[src/rtl/fir_pkg.sv]
// Shared constants and FSM encoding for the team's 4-tap FIR {1,2,3,4} and its inverse.
package fir_pkg;

  localparam int unsigned FirDw = 16;
  localparam int unsigned FirYw = 32;

  // C0 must stay 1 so that back-substitution needs no division.
  localparam int C0 = 1;
  localparam int C1 = 2;
  localparam int C2 = 3;
  localparam int C3 = 4;

  typedef enum logic [1:0] {
    StIdle  = 2'd0,
    StRun   = 2'd1,
    StFault = 2'd2
  } fir_state_e;

endpackage

[src/rtl/fir_deconv_core.sv]
// Combinational back-substitution x = y - C1*h1 - C2*h2 - C3*h3 with range check and saturation.
module fir_deconv_core
  import fir_pkg::*;
#(
  parameter int unsigned DW = FirDw,
  parameter int unsigned YW = FirYw
) (
  input  logic signed [YW-1:0]   y_i,
  input  logic signed [DW-1:0]   h1_i,
  input  logic signed [DW-1:0]   h2_i,
  input  logic signed [DW-1:0]   h3_i,
  output logic signed [YW+1:0]   s_o,
  output logic                   in_range_o,
  output logic signed [DW-1:0]   sat_o
);

  localparam int unsigned SW = YW + 2;
  localparam logic signed [SW-1:0] K1 = SW'(C1);
  localparam logic signed [SW-1:0] K2 = SW'(C2);
  localparam logic signed [SW-1:0] K3 = SW'(C3);

  logic signed [SW-1:0] y_ext, h1_ext, h2_ext, h3_ext;
  logic [SW-DW:0]       upper;

  assign y_ext  = SW'(y_i);
  assign h1_ext = SW'(h1_i);
  assign h2_ext = SW'(h2_i);
  assign h3_ext = SW'(h3_i);

  assign s_o = y_ext - K1 * h1_ext - K2 * h2_ext - K3 * h3_ext;

  // s fits in DW bits iff every bit from the DW sign position upward agrees.
  assign upper      = s_o[SW-1:DW-1];
  assign in_range_o = (&upper) || (~|upper);

  always_comb begin
    sat_o = s_o[DW-1:0];
    if (!in_range_o) begin
      sat_o = s_o[SW-1] ? {1'b1, {(DW-1){1'b0}}} : {1'b0, {(DW-1){1'b1}}};
    end
  end

endmodule

[src/rtl/fir_deconv.sv]
// Deconvolution stage for the {1,2,3,4} FIR: FSM, history, valid/ready handshake, sticky error.
// Define FIR_DECONV_SAT_EN to emit a saturated sample (and keep it in history) on range faults.
module fir_deconv
  import fir_pkg::*;
#(
  parameter int unsigned DW = FirDw,
  parameter int unsigned YW = FirYw
) (
  input  logic                 clk,
  input  logic                 reset,
  input  logic                 clear,
  input  logic signed [YW-1:0] y_in,
  input  logic                 in_valid,
  output logic                 in_ready,
  output logic signed [DW-1:0] x_out,
  output logic                 out_valid,
  input  logic                 out_ready,
  output logic                 err,
  output logic [1:0]           state_o
);

  fir_state_e           state_q, state_d;
  logic signed [DW-1:0] h1_q, h1_d, h2_q, h2_d, h3_q, h3_d;
  logic signed [DW-1:0] x_q, x_d;
  logic                 vld_q, vld_d;
  logic                 err_q, err_d;

  logic signed [YW+1:0] s_w;
  logic signed [DW-1:0] sat_w;
  logic                 in_range_w;
  logic                 accept;
  logic                 unused_s;

  fir_deconv_core #(
    .DW (DW),
    .YW (YW)
  ) u_core (
    .y_i        (y_in),
    .h1_i       (h1_q),
    .h2_i       (h2_q),
    .h3_i       (h3_q),
    .s_o        (s_w),
    .in_range_o (in_range_w),
    .sat_o      (sat_w)
  );

  assign unused_s = ^s_w[YW+1:DW];

`ifndef FIR_DECONV_SAT_EN
  logic unused_sat;
  assign unused_sat = ^sat_w;
`endif

  // FAULT swallows input so the link never stalls behind a bad stream.
  assign in_ready = (state_q == StFault) || !vld_q || out_ready;
  assign accept   = in_valid && in_ready;

  always_comb begin
    state_d = state_q;
    h1_d    = h1_q;
    h2_d    = h2_q;
    h3_d    = h3_q;
    x_d     = x_q;
    vld_d   = vld_q;
    err_d   = err_q;

    if (vld_q && out_ready) begin
      vld_d = 1'b0;
    end

    if (clear) begin
      state_d = StIdle;
      h1_d    = '0;
      h2_d    = '0;
      h3_d    = '0;
      vld_d   = 1'b0;
      err_d   = 1'b0;
    end else if (accept && state_q != StFault) begin
      if (in_range_w) begin
        x_d     = s_w[DW-1:0];
        vld_d   = 1'b1;
        h3_d    = h2_q;
        h2_d    = h1_q;
        h1_d    = s_w[DW-1:0];
        state_d = StRun;
      end else begin
        err_d   = 1'b1;
        state_d = StFault;
`ifdef FIR_DECONV_SAT_EN
        x_d     = sat_w;
        vld_d   = 1'b1;
        h3_d    = h2_q;
        h2_d    = h1_q;
        h1_d    = sat_w;
`endif
      end
    end
  end

  always_ff @(posedge clk or posedge reset) begin
    if (reset) begin
      state_q <= StIdle;
      h1_q    <= '0;
      h2_q    <= '0;
      h3_q    <= '0;
      x_q     <= '0;
      vld_q   <= 1'b0;
      err_q   <= 1'b0;
    end else begin
      state_q <= state_d;
      h1_q    <= h1_d;
      h2_q    <= h2_d;
      h3_q    <= h3_d;
      x_q     <= x_d;
      vld_q   <= vld_d;
      err_q   <= err_d;
    end
  end

  assign x_out     = x_q;
  assign out_valid = vld_q;
  assign err       = err_q;
  assign state_o   = state_q;

endmodule

[config.mk]
export PLATFORM = asap7
export DESIGN_NAME = fir_deconv
export DESIGN_NICKNAME = d
export VERILOG_FILES = /design/src/rtl/fir_pkg.sv /design/src/rtl/fir_deconv_core.sv /design/src/rtl/fir_deconv.sv
export SDC_FILE = /design/constraint.sdc
export NUM_CORES = 1
export LEC_CHECK = 0
export CORE_AREA = 1 1 24.1 15.1
export CORNER = TC
export DETAILED_ROUTE_END_ITERATION = 8
export DIE_AREA = 0 0 25.1 16.1
export DONT_BUFFER_PORTS = 1
export PLACE_DENSITY = 0.56
export SLEW_MARGIN = 15
export SYNTH_ARGS = -nofsm -noshare
export SYNTH_HDL_FRONTEND = slang
export SYNTH_HIERARCHICAL = 1
export SYNTH_MINIMUM_KEEP_SIZE = 0
export SYNTH_SLANG_ARGS = --single-unit
[constraint.sdc]
# times in ps, capacitances in fF
create_clock -name clk -period 2600 [get_ports clk]
set_input_delay 520 -clock clk [delete_from_list [all_inputs] [get_ports clk]]
set_output_delay 520 -clock clk [all_outputs]
set_load 3 [all_outputs]
== After elaboration in Yosys (flattened, before gate mapping) ==
Index checks and enable logic that the tools add are counted.
Operators by class
  add/sub/neg operators: 3
  $mul: 1
  divide/modulo/power cells: 0
  magnitude comparators: 0
  eq/ne operators: 3
  shift-type cells: 0
  mux-type cells: 19
  bitwise operators: 1
  reductions and logical operators: 15
Operator list (number)
  $mux W16: 9
  $sub A34 B18 Y34: 1
  $sub A34 B34 Y34: 1
  $sub A32 B17 Y33: 1
  $mul A3 B16 Y19 const A: 1
  $reduce_and A19 Y1: 1
  $reduce_or A19 Y1: 1
  $mux W1: 7
  $mux W2: 3
  $ne A2 B2 Y1 const B: 2
  $reduce_and A2 Y1: 2
  $reduce_bool A2 Y1: 2
  $logic_and A1 B1 Y1: 3
  $logic_or A1 B1 Y1: 3
  $reduce_and A3 Y1: 1
  $eq A2 B2 Y1 const B: 1
  $logic_not A1 Y1: 2
  $not A1 Y1: 1
Word-level totals
  register bits: 68
  latch bits: 0
  memory bits (writable): 0
  ROM bits: 0
  word-level logic and storage cells: 49
  memories: 0

== Depth between registers and ports, before layout ==
Gate-level depths: netlist (run 1).
  word-level depth: 9
  depth in mapped cells: 26
  depth with buffers taken out: 24

== Cells and area by module ==
The synthesis (run 1) kept the hierarchy.
By module, submodules not included
  fir_deconv_core: instances 1, cells each 565, area an instance 63.292 sq um, seq. area each 0.000 sq um
  fir_deconv: instances 1, cells each 321, area an instance 46.904 sq um, seq. area each 25.777 sq um

== Worst setup path before layout (run 1) ==
OpenSTA, ideal clock, no wires.
  path kind: input to register
  start: in y_in[2]
  end: reg h2_q[10]
  setup time: 19.7 ps
  arrival time: 1176.4 ps
  data required time: 2580.3 ps
  slack: 1403.8 ps
  stages on the path: 22
  path buffers: 2
  path through: OR3x1 -> FAx1 -> FAx1 -> INVx1 -> FAx1 -> INVx1 -> AOI221x1 -> OA31x2 -> OA21x2 -> OA211x2 -> AOI211x1 -> OR4x1 -> AND4x1 -> BUFx2 -> OR5x1 -> OR5x1 -> OAI21x1 -> INVx1 -> AO211x2 -> BUFx2 -> NAND2x1 -> OA211x2
Between the ends
  cells in the longest elaborated chain, start to end: 8
  elaborated cells on any way between the ends: 9
RTL lines
  start, declared: RTL line fir_deconv.sv:12  | input logic signed [YW-1:0] y_in,
  $sub A32 B17 Y33 *: RTL line fir_deconv_core.sv:30  | assign s_o = y_ext - K1 * h1_ext - K2 * h2_ext - K3 * h3_ext;
  $sub A34 B34 Y34 *: RTL line fir_deconv_core.sv:30
  $sub A34 B18 Y34 *: RTL line fir_deconv_core.sv:30
  net s_w[30]: RTL line fir_deconv.sv:28  | logic signed [YW+1:0] s_w;
  $reduce_or A19 Y1: RTL line fir_deconv_core.sv:34  | assign in_range_o = (&upper) || (~|upper);
  $logic_not A1 Y1: RTL line fir_deconv_core.sv:34
  $logic_or A1 B1 Y1 *: RTL line fir_deconv_core.sv:34
  net in_range_w: RTL line fir_deconv.sv:30  | logic in_range_w;
  $reduce_bool A2 Y1 (no line) *
  $reduce_and A2 Y1 (no line) *
  end signal, assigned: RTL line fir_deconv.sv:104  | h2_q <= '0;
  end signal, assigned: RTL line fir_deconv.sv:112  | h2_q <= h2_d;
  end, declared: RTL line fir_deconv.sv:23  | logic signed [DW-1:0] h1_q, h1_d, h2_q, h2_d, h3_q, h3_d;
Mark *: on every way through the listed nets, which the timed path passes. The rest lies on a longest branch.
A chain may end at the register's enable or synchronous reset.

== Worst setup path in the final report (run 1) ==
  start: in y_in[2]
  end: reg h1_q[1]
Between the ends
  cells in the longest elaborated chain, start to end: 8
  elaborated cells on any way between the ends: 9
RTL lines
  $sub A32 B17 Y33 *: RTL line fir_deconv_core.sv:30
  $sub A34 B34 Y34 *: RTL line fir_deconv_core.sv:30
  $sub A34 B18 Y34 *: RTL line fir_deconv_core.sv:30
  net s_w[20]: RTL line fir_deconv.sv:28
  $reduce_or A19 Y1: RTL line fir_deconv_core.sv:34
  $logic_not A1 Y1: RTL line fir_deconv_core.sv:34
  $logic_or A1 B1 Y1 *: RTL line fir_deconv_core.sv:34
  net in_range_w: RTL line fir_deconv.sv:30
  $reduce_bool A2 Y1 (no line) *
  $reduce_and A2 Y1 (no line) *
  end signal, assigned: RTL line fir_deconv.sv:103  | h1_q <= '0;
  end signal, assigned: RTL line fir_deconv.sv:111  | h1_q <= h1_d;
  end, declared: RTL line fir_deconv.sv:23
Marks and branches as above.

==> results.sh, run 1 <==
export IMPL_clk_insertion_delay_late_ps=56
export IMPL_pin_slew_with_the_least_headroom_to_its_limit_ps=220.7
export IMPL_max_clock_freq_ghz=0.8022
export IMPL_cp_arrival_ps=1283
export IMPL_diodes=0
export IMPL_routed_wl_um=2298
export IMPL_h_tree_lvls=3
export IMPL_grt_pass1_wl_um=3581
export IMPL_wirelength_m2_um=1144
export IMPL_synth_area_per_cell_um2=0.1248
export IMPL_die_height_um=16.10
export IMPL_cts_repair_resize_count=0
export IMPL_layoutNonFillerInstCount=1009
export IMPL_place_congestion=0.5556
export IMPL_p_total_mw=0.05907
export IMPL_area_growth_synth_to_final_pct=4.472
export IMPL_p_per_area_nw_per_um2=525.5
export IMPL_final_period_minus_worst_setup_slack_ps=1247
export IMPL_cts_made_buffers=9
export IMPL_worst_path_top_cell_family_by_delay="compound AO/OA/AOI/OAI gates"
export IMPL_rows=51
export IMPL_slew_violations=0
export IMPL_buffer_ports_inserted=0
export IMPL_firstDrtPassIters=4
export IMPL_root_buffer="BUFx8"
export IMPL_critical_path_slowest_cell="OA211x2"
export IMPL_dp_cells=993
export IMPL_clock_sink_count=68
export IMPL_syn_instance_count=862
export IMPL_final_layout_size_suffix_gt1_frac=0.3164
export IMPL_grt_setup_unrepaired="no"
export IMPL_critical_path_startpoint_type="primary input"
export IMPL_cts_hold_fix_buffers=0
export IMPL_grt_max_degree=53
export IMPL_io_pins=58
export IMPL_timing_worst_setup_path_type="in -> reg"
export IMPL_crit_fanout=50
export IMPL_grtUsageTotal=0.07002
export IMPL_final_setup_tns_ps=0
export IMPL_chipWidth_um=25.10
export IMPL_path_cells="OR3x1 > FAx1 > FAx1 > INVx1 > FAx1 > INVx1 > AOI221x1 > OA31x2 > AOI211x1 > OAI21x1 > AO21x1 > XOR2x2 > OR5x1 > OR5x1 > OR5x1 > OAI21x1 > OA211x2 > AND3x1 > AO21x2"
export IMPL_clk_slew_on_worst_s_h_paths_ps=16
export IMPL_cts_tree="done"
export IMPL_worst_setup_path_end_kind="register"
export IMPL_cts_path_max_buffers=2
export IMPL_type_of_the_most_critical_hold_path="reg -> reg"
export IMPL_dp_hpwl_um=1798
export IMPL_max_slew_margin=0.3104
export IMPL_drt_initial_drc_count=161
export IMPL_synth_cell_area_um2=107.6
export IMPL_ys_warnings_count=33
export IMPL_worst_endpoint_required_ps=2636
export IMPL_timing_max_cap_violations=0
export IMPL_slowest_delay_ps=119
export IMPL_detail_route_antenna_nets=0
export IMPL_total_leakage_power_nw=90.82
export IMPL_die_area_um2=404.1
export IMPL_vias=7336
export IMPL_routedWlPerCell_um=2.278
export IMPL_drt_drc_violations_left=0
export IMPL_gr_total_overflow=0
export IMPL_setup_violations=0
export IMPL_fin_worst_skew_ps=3.353
export IMPL_vdd_drop_max_mv=0.2270
export IMPL_post_cts_setup_buffer_count=0
export IMPL_m4_wirelength_um=224
export IMPL_final_min_period_over_clock_period=0.4795
export IMPL_outcome="completed"
export IMPL_routed_wl_m3_um=868
export IMPL_buf_inv_stages_crit_path=2
export IMPL_mean_number_of_vias_per_cell=7.271
export IMPL_final_nets=986
export IMPL_report_final_hold_viol_count=0
export IMPL_first_global_vias=6414
export IMPL_floorplan_initialDensity=0.3388
export IMPL_core_area_um2=317.5
export IMPL_r2r_setup_slk_ps=1558
[layout make-up]
| type | instances | area, um2 |
|---|---|---|
| fillers | 1540 | 205.1 |
| multi-input cells | 596 | 71.15 |
| flip-flops and latches | 68 | 25.78 |
| inverters | 158 | 7.013 |
| well taps | 102 | 2.974 |
| tie cells | 68 | 2.974 |
| clock buffers | 12 | 2.056 |
| clock inverters | 4 | 0.3645 |
| repair buffers | 1 | 0.08748 |
[placed cells by master (no fill, tap or decap), types with 7 or more instances in the layout]
| cell type | count |
|---|---|
| OA211x2 | 41 |
| NAND2x1 | 85 |
| BUFx8 | 9 |
| NAND3x1 | 7 |
| AND3x1 | 27 |
| DFFASRHQNx1 | 68 |
| AND2x2 | 27 |
| OR2x2 | 28 |
| XOR2x2 | 37 |
| OR3x1 | 32 |
| INVx1 | 153 |
| OA21x2 | 37 |
| NOR2x1 | 33 |
| TIEHIx1 | 68 |
| OAI21x1 | 16 |
| OR4x1 | 13 |
| AND4x1 | 10 |
| AO21x1 | 27 |
| FAx1 | 47 |
| AOI21x1 | 10 |
| MAJx2 | 19 |
| AO21x2 | 15 |
| XNOR2x2 | 51 |
[registers in the layout (all words and copies together), names as in the netlist]
signal / cells
out_valid: 1
h1_q: 16
h2_q: 16
state_o: 2
x_out: 16
h3_q: 16
err: 1
[routing by layer]
| metal | global-route usage | part of all wire | vias to the layer above |
|---|---|---|---|
| M7 | 0 | 0 | - |
| M6 | 0 | 0 | 0 |
| M5 | 0.01397 | 0.026 | 0 |
| M4 | 0.02880 | 0.097 | 52 |
| M3 | 0.1055 | 0.38 | 360 |
| M2 | 0.1987 | 0.50 | 4234 |
| M1 | - | - | 2690 |
[worst reg2reg max path, stage delays in order, from the launching register on]
cell,delay [ps]
DFFASRHQNx1,72
INVx1,35
XNOR2x2,46
FAx1,44
INVx1,21
FAx1,44
INVx1,20
FAx1,141
XNOR2x2,56
OR4x1,35
OA211x2,38
OR3x1,32
OAI21x1,24
AO211x2,39
XOR2x2,29
OR4x1,38
OR5x1,47
OR5x1,52
OAI21x1,19
OA211x2,121
AND3x1,54
AO21x2,18
[path summary, 6_finish.rpt]
| check | from | end | cells past startpoint |
|---|---|---|---|
| hold reg to reg | err | err | 2 |
| setup / recovery | y_in[2] | h1_q[1] | 19 |
| min in group asynchronous | reset | h2_q[0] | 1 |
| setup reg to reg | h2_q[12] | h1_q[1] | 21 |
| max in group asynchronous | reset | h3_q[13] | 2 |
| hold / removal | err | err | 2 |
[power breakdown]
| group | internal (mW) | total, mW | switching [mW] |
|---|---|---|---|
| Combinational | 0.00563 | 0.0131 | 0.00735 |
| Sequential | 0.0168 | 0.0169 | 0.0000752 |
| Clock | 0.0161 | 0.0291 | 0.0130 |
| Total | 0.0386 | 0.0591 | 0.0204 |
[per-stage QoR]
step | hold WS [ps] | area, um2 | util | setup slack [ps]
after floorplan | 69.31 | 110.5 | - | 1412
after global placement | 73.16 | 110.0 | 0.3464 | 1303
after detailed placement | 72.49 | 110.0 | 0.3464 | 1293
after CTS | 73.87 | 112.4 | 0.3540 | 1354
after global routing | 75.84 | 112.4 | 0.3540 | 1316
final | 75.17 | 112.4 | 0.3540 | 1353
Note: power is estimated with default switching activity, not from simulation.
==> run 2, diff against run 1 <==
--- a/config.mk
+++ b/config.mk
@@ -5,12 +5,13 @@
 export SDC_FILE = /design/constraint.sdc
 export NUM_CORES = 1
 export LEC_CHECK = 0
-export CORE_AREA = 1 1 24.1 15.1
+export ABC_AREA = 1
+export CORE_AREA = 1 1 25.9 16.2
 export CORNER = TC
 export DETAILED_ROUTE_END_ITERATION = 8
-export DIE_AREA = 0 0 25.1 16.1
+export DIE_AREA = 0 0 26.9 17.2
 export DONT_BUFFER_PORTS = 1
-export PLACE_DENSITY = 0.56
+export PLACE_DENSITY = 0.58
 export SLEW_MARGIN = 15
 export SYNTH_ARGS = -nofsm -noshare
 export SYNTH_HDL_FRONTEND = slang
==> constraint.sdc (replaced) <==
# times in ps, capacitances in fF
create_clock -name clk -period 1120 [get_ports clk]
set_input_delay 224 -clock clk [delete_from_list [all_inputs] [get_ports clk]]
set_output_delay 224 -clock clk [all_outputs]
set_load 3 [all_outputs]
==> run 2 against run 1 <==
Net effect: total power rose to 7.1 times the previous value; largest power group is now combinational cells; largest cell class unchanged; via count rose by 12%; core utilization increased by 0.051 points; critical endpoint is now x_out[7]; cell count rose by 20%; sequential cell count unchanged.
==> results.sh, run 2 <==
export IMPL_rows=56
export IMPL_mean_number_of_vias_per_cell=6.751
export IMPL_regToRegEndpoint="x_out[7]"
export IMPL_clock_sink_count=68
export IMPL_cp_arrival_ps=1017
export IMPL_drt_initial_drc_count=158
export IMPL_cts_hold_fix_buffers=0
export IMPL_multiInputGateArea_um2=87.17
export IMPL_grt_setup_unrepaired="no"
export IMPL_fill_cells=1820
export IMPL_max_slew_margin=0.1197
export IMPL_place_congestion=0.5816
export IMPL_r2r_setup_slk_ps=139
export IMPL_final_layout_size_suffix_gt1_frac=0.1605
export IMPL_clk_slew_on_worst_s_h_paths_ps=17
export IMPL_cts_made_buffers=9
export IMPL_critical_path_startpoint_type="register"
export IMPL_cts_path_max_buffers=2
export IMPL_power_switching_share=0.5354
export IMPL_fin_util=0.3545
export IMPL_cts_tree="done"
export IMPL_slew_violations=0
export IMPL_max_clock_freq_ghz=1.019
export IMPL_h_tree_lvls=3
export IMPL_drt_drc_violations_left=0
export IMPL_cts_repair_resize_count=0
export IMPL_detailed_place_area_um2=130.7
export IMPL_rr_startpoint="h2_q[13]"
export IMPL_layoutNonFillerInstCount=1215
export IMPL_power_report_internal_total_mw=0.1949
export IMPL_firstDrtPassIters=4
export IMPL_timing_max_cap_violations=0
export IMPL_pin_slew_with_the_least_headroom_to_its_limit_ps=281.7
export IMPL_layout_commonest_cell="INVx1"
export IMPL_p_total_mw=0.4198
export IMPL_diodes=0
export IMPL_fin_worst_skew_ps=4.173
export IMPL_final_period_minus_worst_setup_slack_ps=981.3
export IMPL_core_area_um2=375.6
export IMPL_outcome="completed"
export IMPL_grt_pass1_wl_um=4005
export IMPL_syn_instance_count=1035
export IMPL_layout_common_cells="INVx1, NAND2x1, OAI21x1"
export IMPL_grt_max_degree=69
export IMPL_io_pins=58
export IMPL_min_path_cells=1
export IMPL_die_area_um2=462.7
export IMPL_seqCellArea_um2=25.78
export IMPL_power_switching_mw=0.2247
export IMPL_die_height_um=17.20
export IMPL_dp_cells=1199
export IMPL_final_setup_tns_ps=0
export IMPL_share_clk_of_total_power=0.165
export IMPL_synth_area_per_cell_um2=0.1218
export IMPL_synth_cell_area_um2=126.0
export IMPL_dp_hpwl_um=2193
export IMPL_final_nets=1182
export IMPL_gr_total_overflow=0
export IMPL_timing_hold_worst_start="h2_q[6]"
export IMPL_detail_route_antenna_nets=0
export IMPL_sequentialPowerShare=0.168
export IMPL_worst_endpoint_required_ps=1156
export IMPL_final_min_period_over_clock_period=0.8762
export IMPL_p_per_area_nw_per_um2=3153
export IMPL_type_of_the_most_critical_hold_path="reg -> reg"
export IMPL_grtUsageTotal=0.06802
export IMPL_hold_worst_slack_ps=55.80
export IMPL_post_cts_setup_buffer_count=0
export IMPL_timing_hold_worst_endpoint="h2_q[6]"
export IMPL_pwr_share_comb=0.668
export IMPL_total_leakage_power_nw=92.07
export IMPL_vias=8202
export IMPL_ys_warnings_count=33
export IMPL_routedWlPerCell_um=2.100
export IMPL_fin_area_um2=133.1
export IMPL_worst_reg_to_reg_cells=26
export IMPL_worst_setup_path_end_kind="register"
export IMPL_routed_wl_um=2552
export IMPL_post_route_worst_setup_slack_ps=138.7
export IMPL_dp_slack_ps=131.7
export IMPL_buffer_ports_inserted=0
export IMPL_area_growth_synth_to_final_pct=5.645
export IMPL_crit_fanout=18
export IMPL_timing_worst_setup_path_type="reg -> reg"
export IMPL_setup_violations=0
export IMPL_report_final_hold_viol_count=0
export IMPL_first_global_vias=7248
export IMPL_root_buffer="BUFx8"
export IMPL_chipWidth_um=26.90
export IMPL_clk_insertion_delay_late_ps=56
export IMPL_vdd_drop_max_mv=1.133
export IMPL_floorplan_initialDensity=0.3356
==> run 2: power groups by stage <==
stage          sequential (mW)  combinational, mW  clock (mW)
4_1_cts                 0.0704              0.282      0.0700
6_report                0.0703              0.280      0.0692
3_5_place_dp            0.0715              0.281           0
5_1_grt                 0.0708              0.295      0.0724
3_3_place_gp            0.0716              0.280           0
2_1_floorplan           0.0710              0.255           0
==> run 2: worst max path at each step <==
stage | start | end | slack [ps]
2_1_floorplan | y_in[2] | h2_q[14] | 261
3_3_place_gp | y_in[2] | x_out[1] | 139
3_5_place_dp | y_in[2] | x_out[7] | 132
4_1_cts | h2_q[13] | x_out[7] | 133
5_1_grt | h2_q[13] | x_out[7] | 88
6_report | h2_q[13] | x_out[7] | 139
==> run 2: layer usage <==
metal  track usage  wire length [um]
M7               0                 0
M6               0                 0
M4         0.01848               217
M3          0.1000               964
M5         0.01874               101
M2          0.2010              1267
==> run 2: final cells by class <==
| type | count | area share |
|---|---|---|
| repair buffers | 5 | 0.004599 |
| inverters | 244 | 0.08147 |
| well taps | 112 | 0.02453 |
| tie cells | 68 | 0.02234 |
| flip-flops and latches | 68 | 0.1936 |
| clock buffers | 11 | 0.01489 |
| multi-input cells | 702 | 0.6547 |
| clock inverters | 5 | 0.003833 |
==> run 2: worst max-delay path, cell delays in order, from the launching register on <==
cell         delay, ps
DFFASRHQNx1         63
INVx1               32
XOR2x2              46
FAx1                70
FAx1                56
INVx1               23
FAx1               102
XNOR2x2             56
NOR2x1              21
NAND2x1             17
NOR2x1              16
OAI21x1             17
NAND2x1             28
NAND2x1             25
AO21x1              32
AND2x2              23
NAND2x1             14
NOR2x1              14
NAND2x1             14
NOR2x1              13
AOI21x1             15
AOI21x1             16
INVx2               17
NOR2x1              66
NAND2x2            113
NAND2x1             24
NAND2x1             16
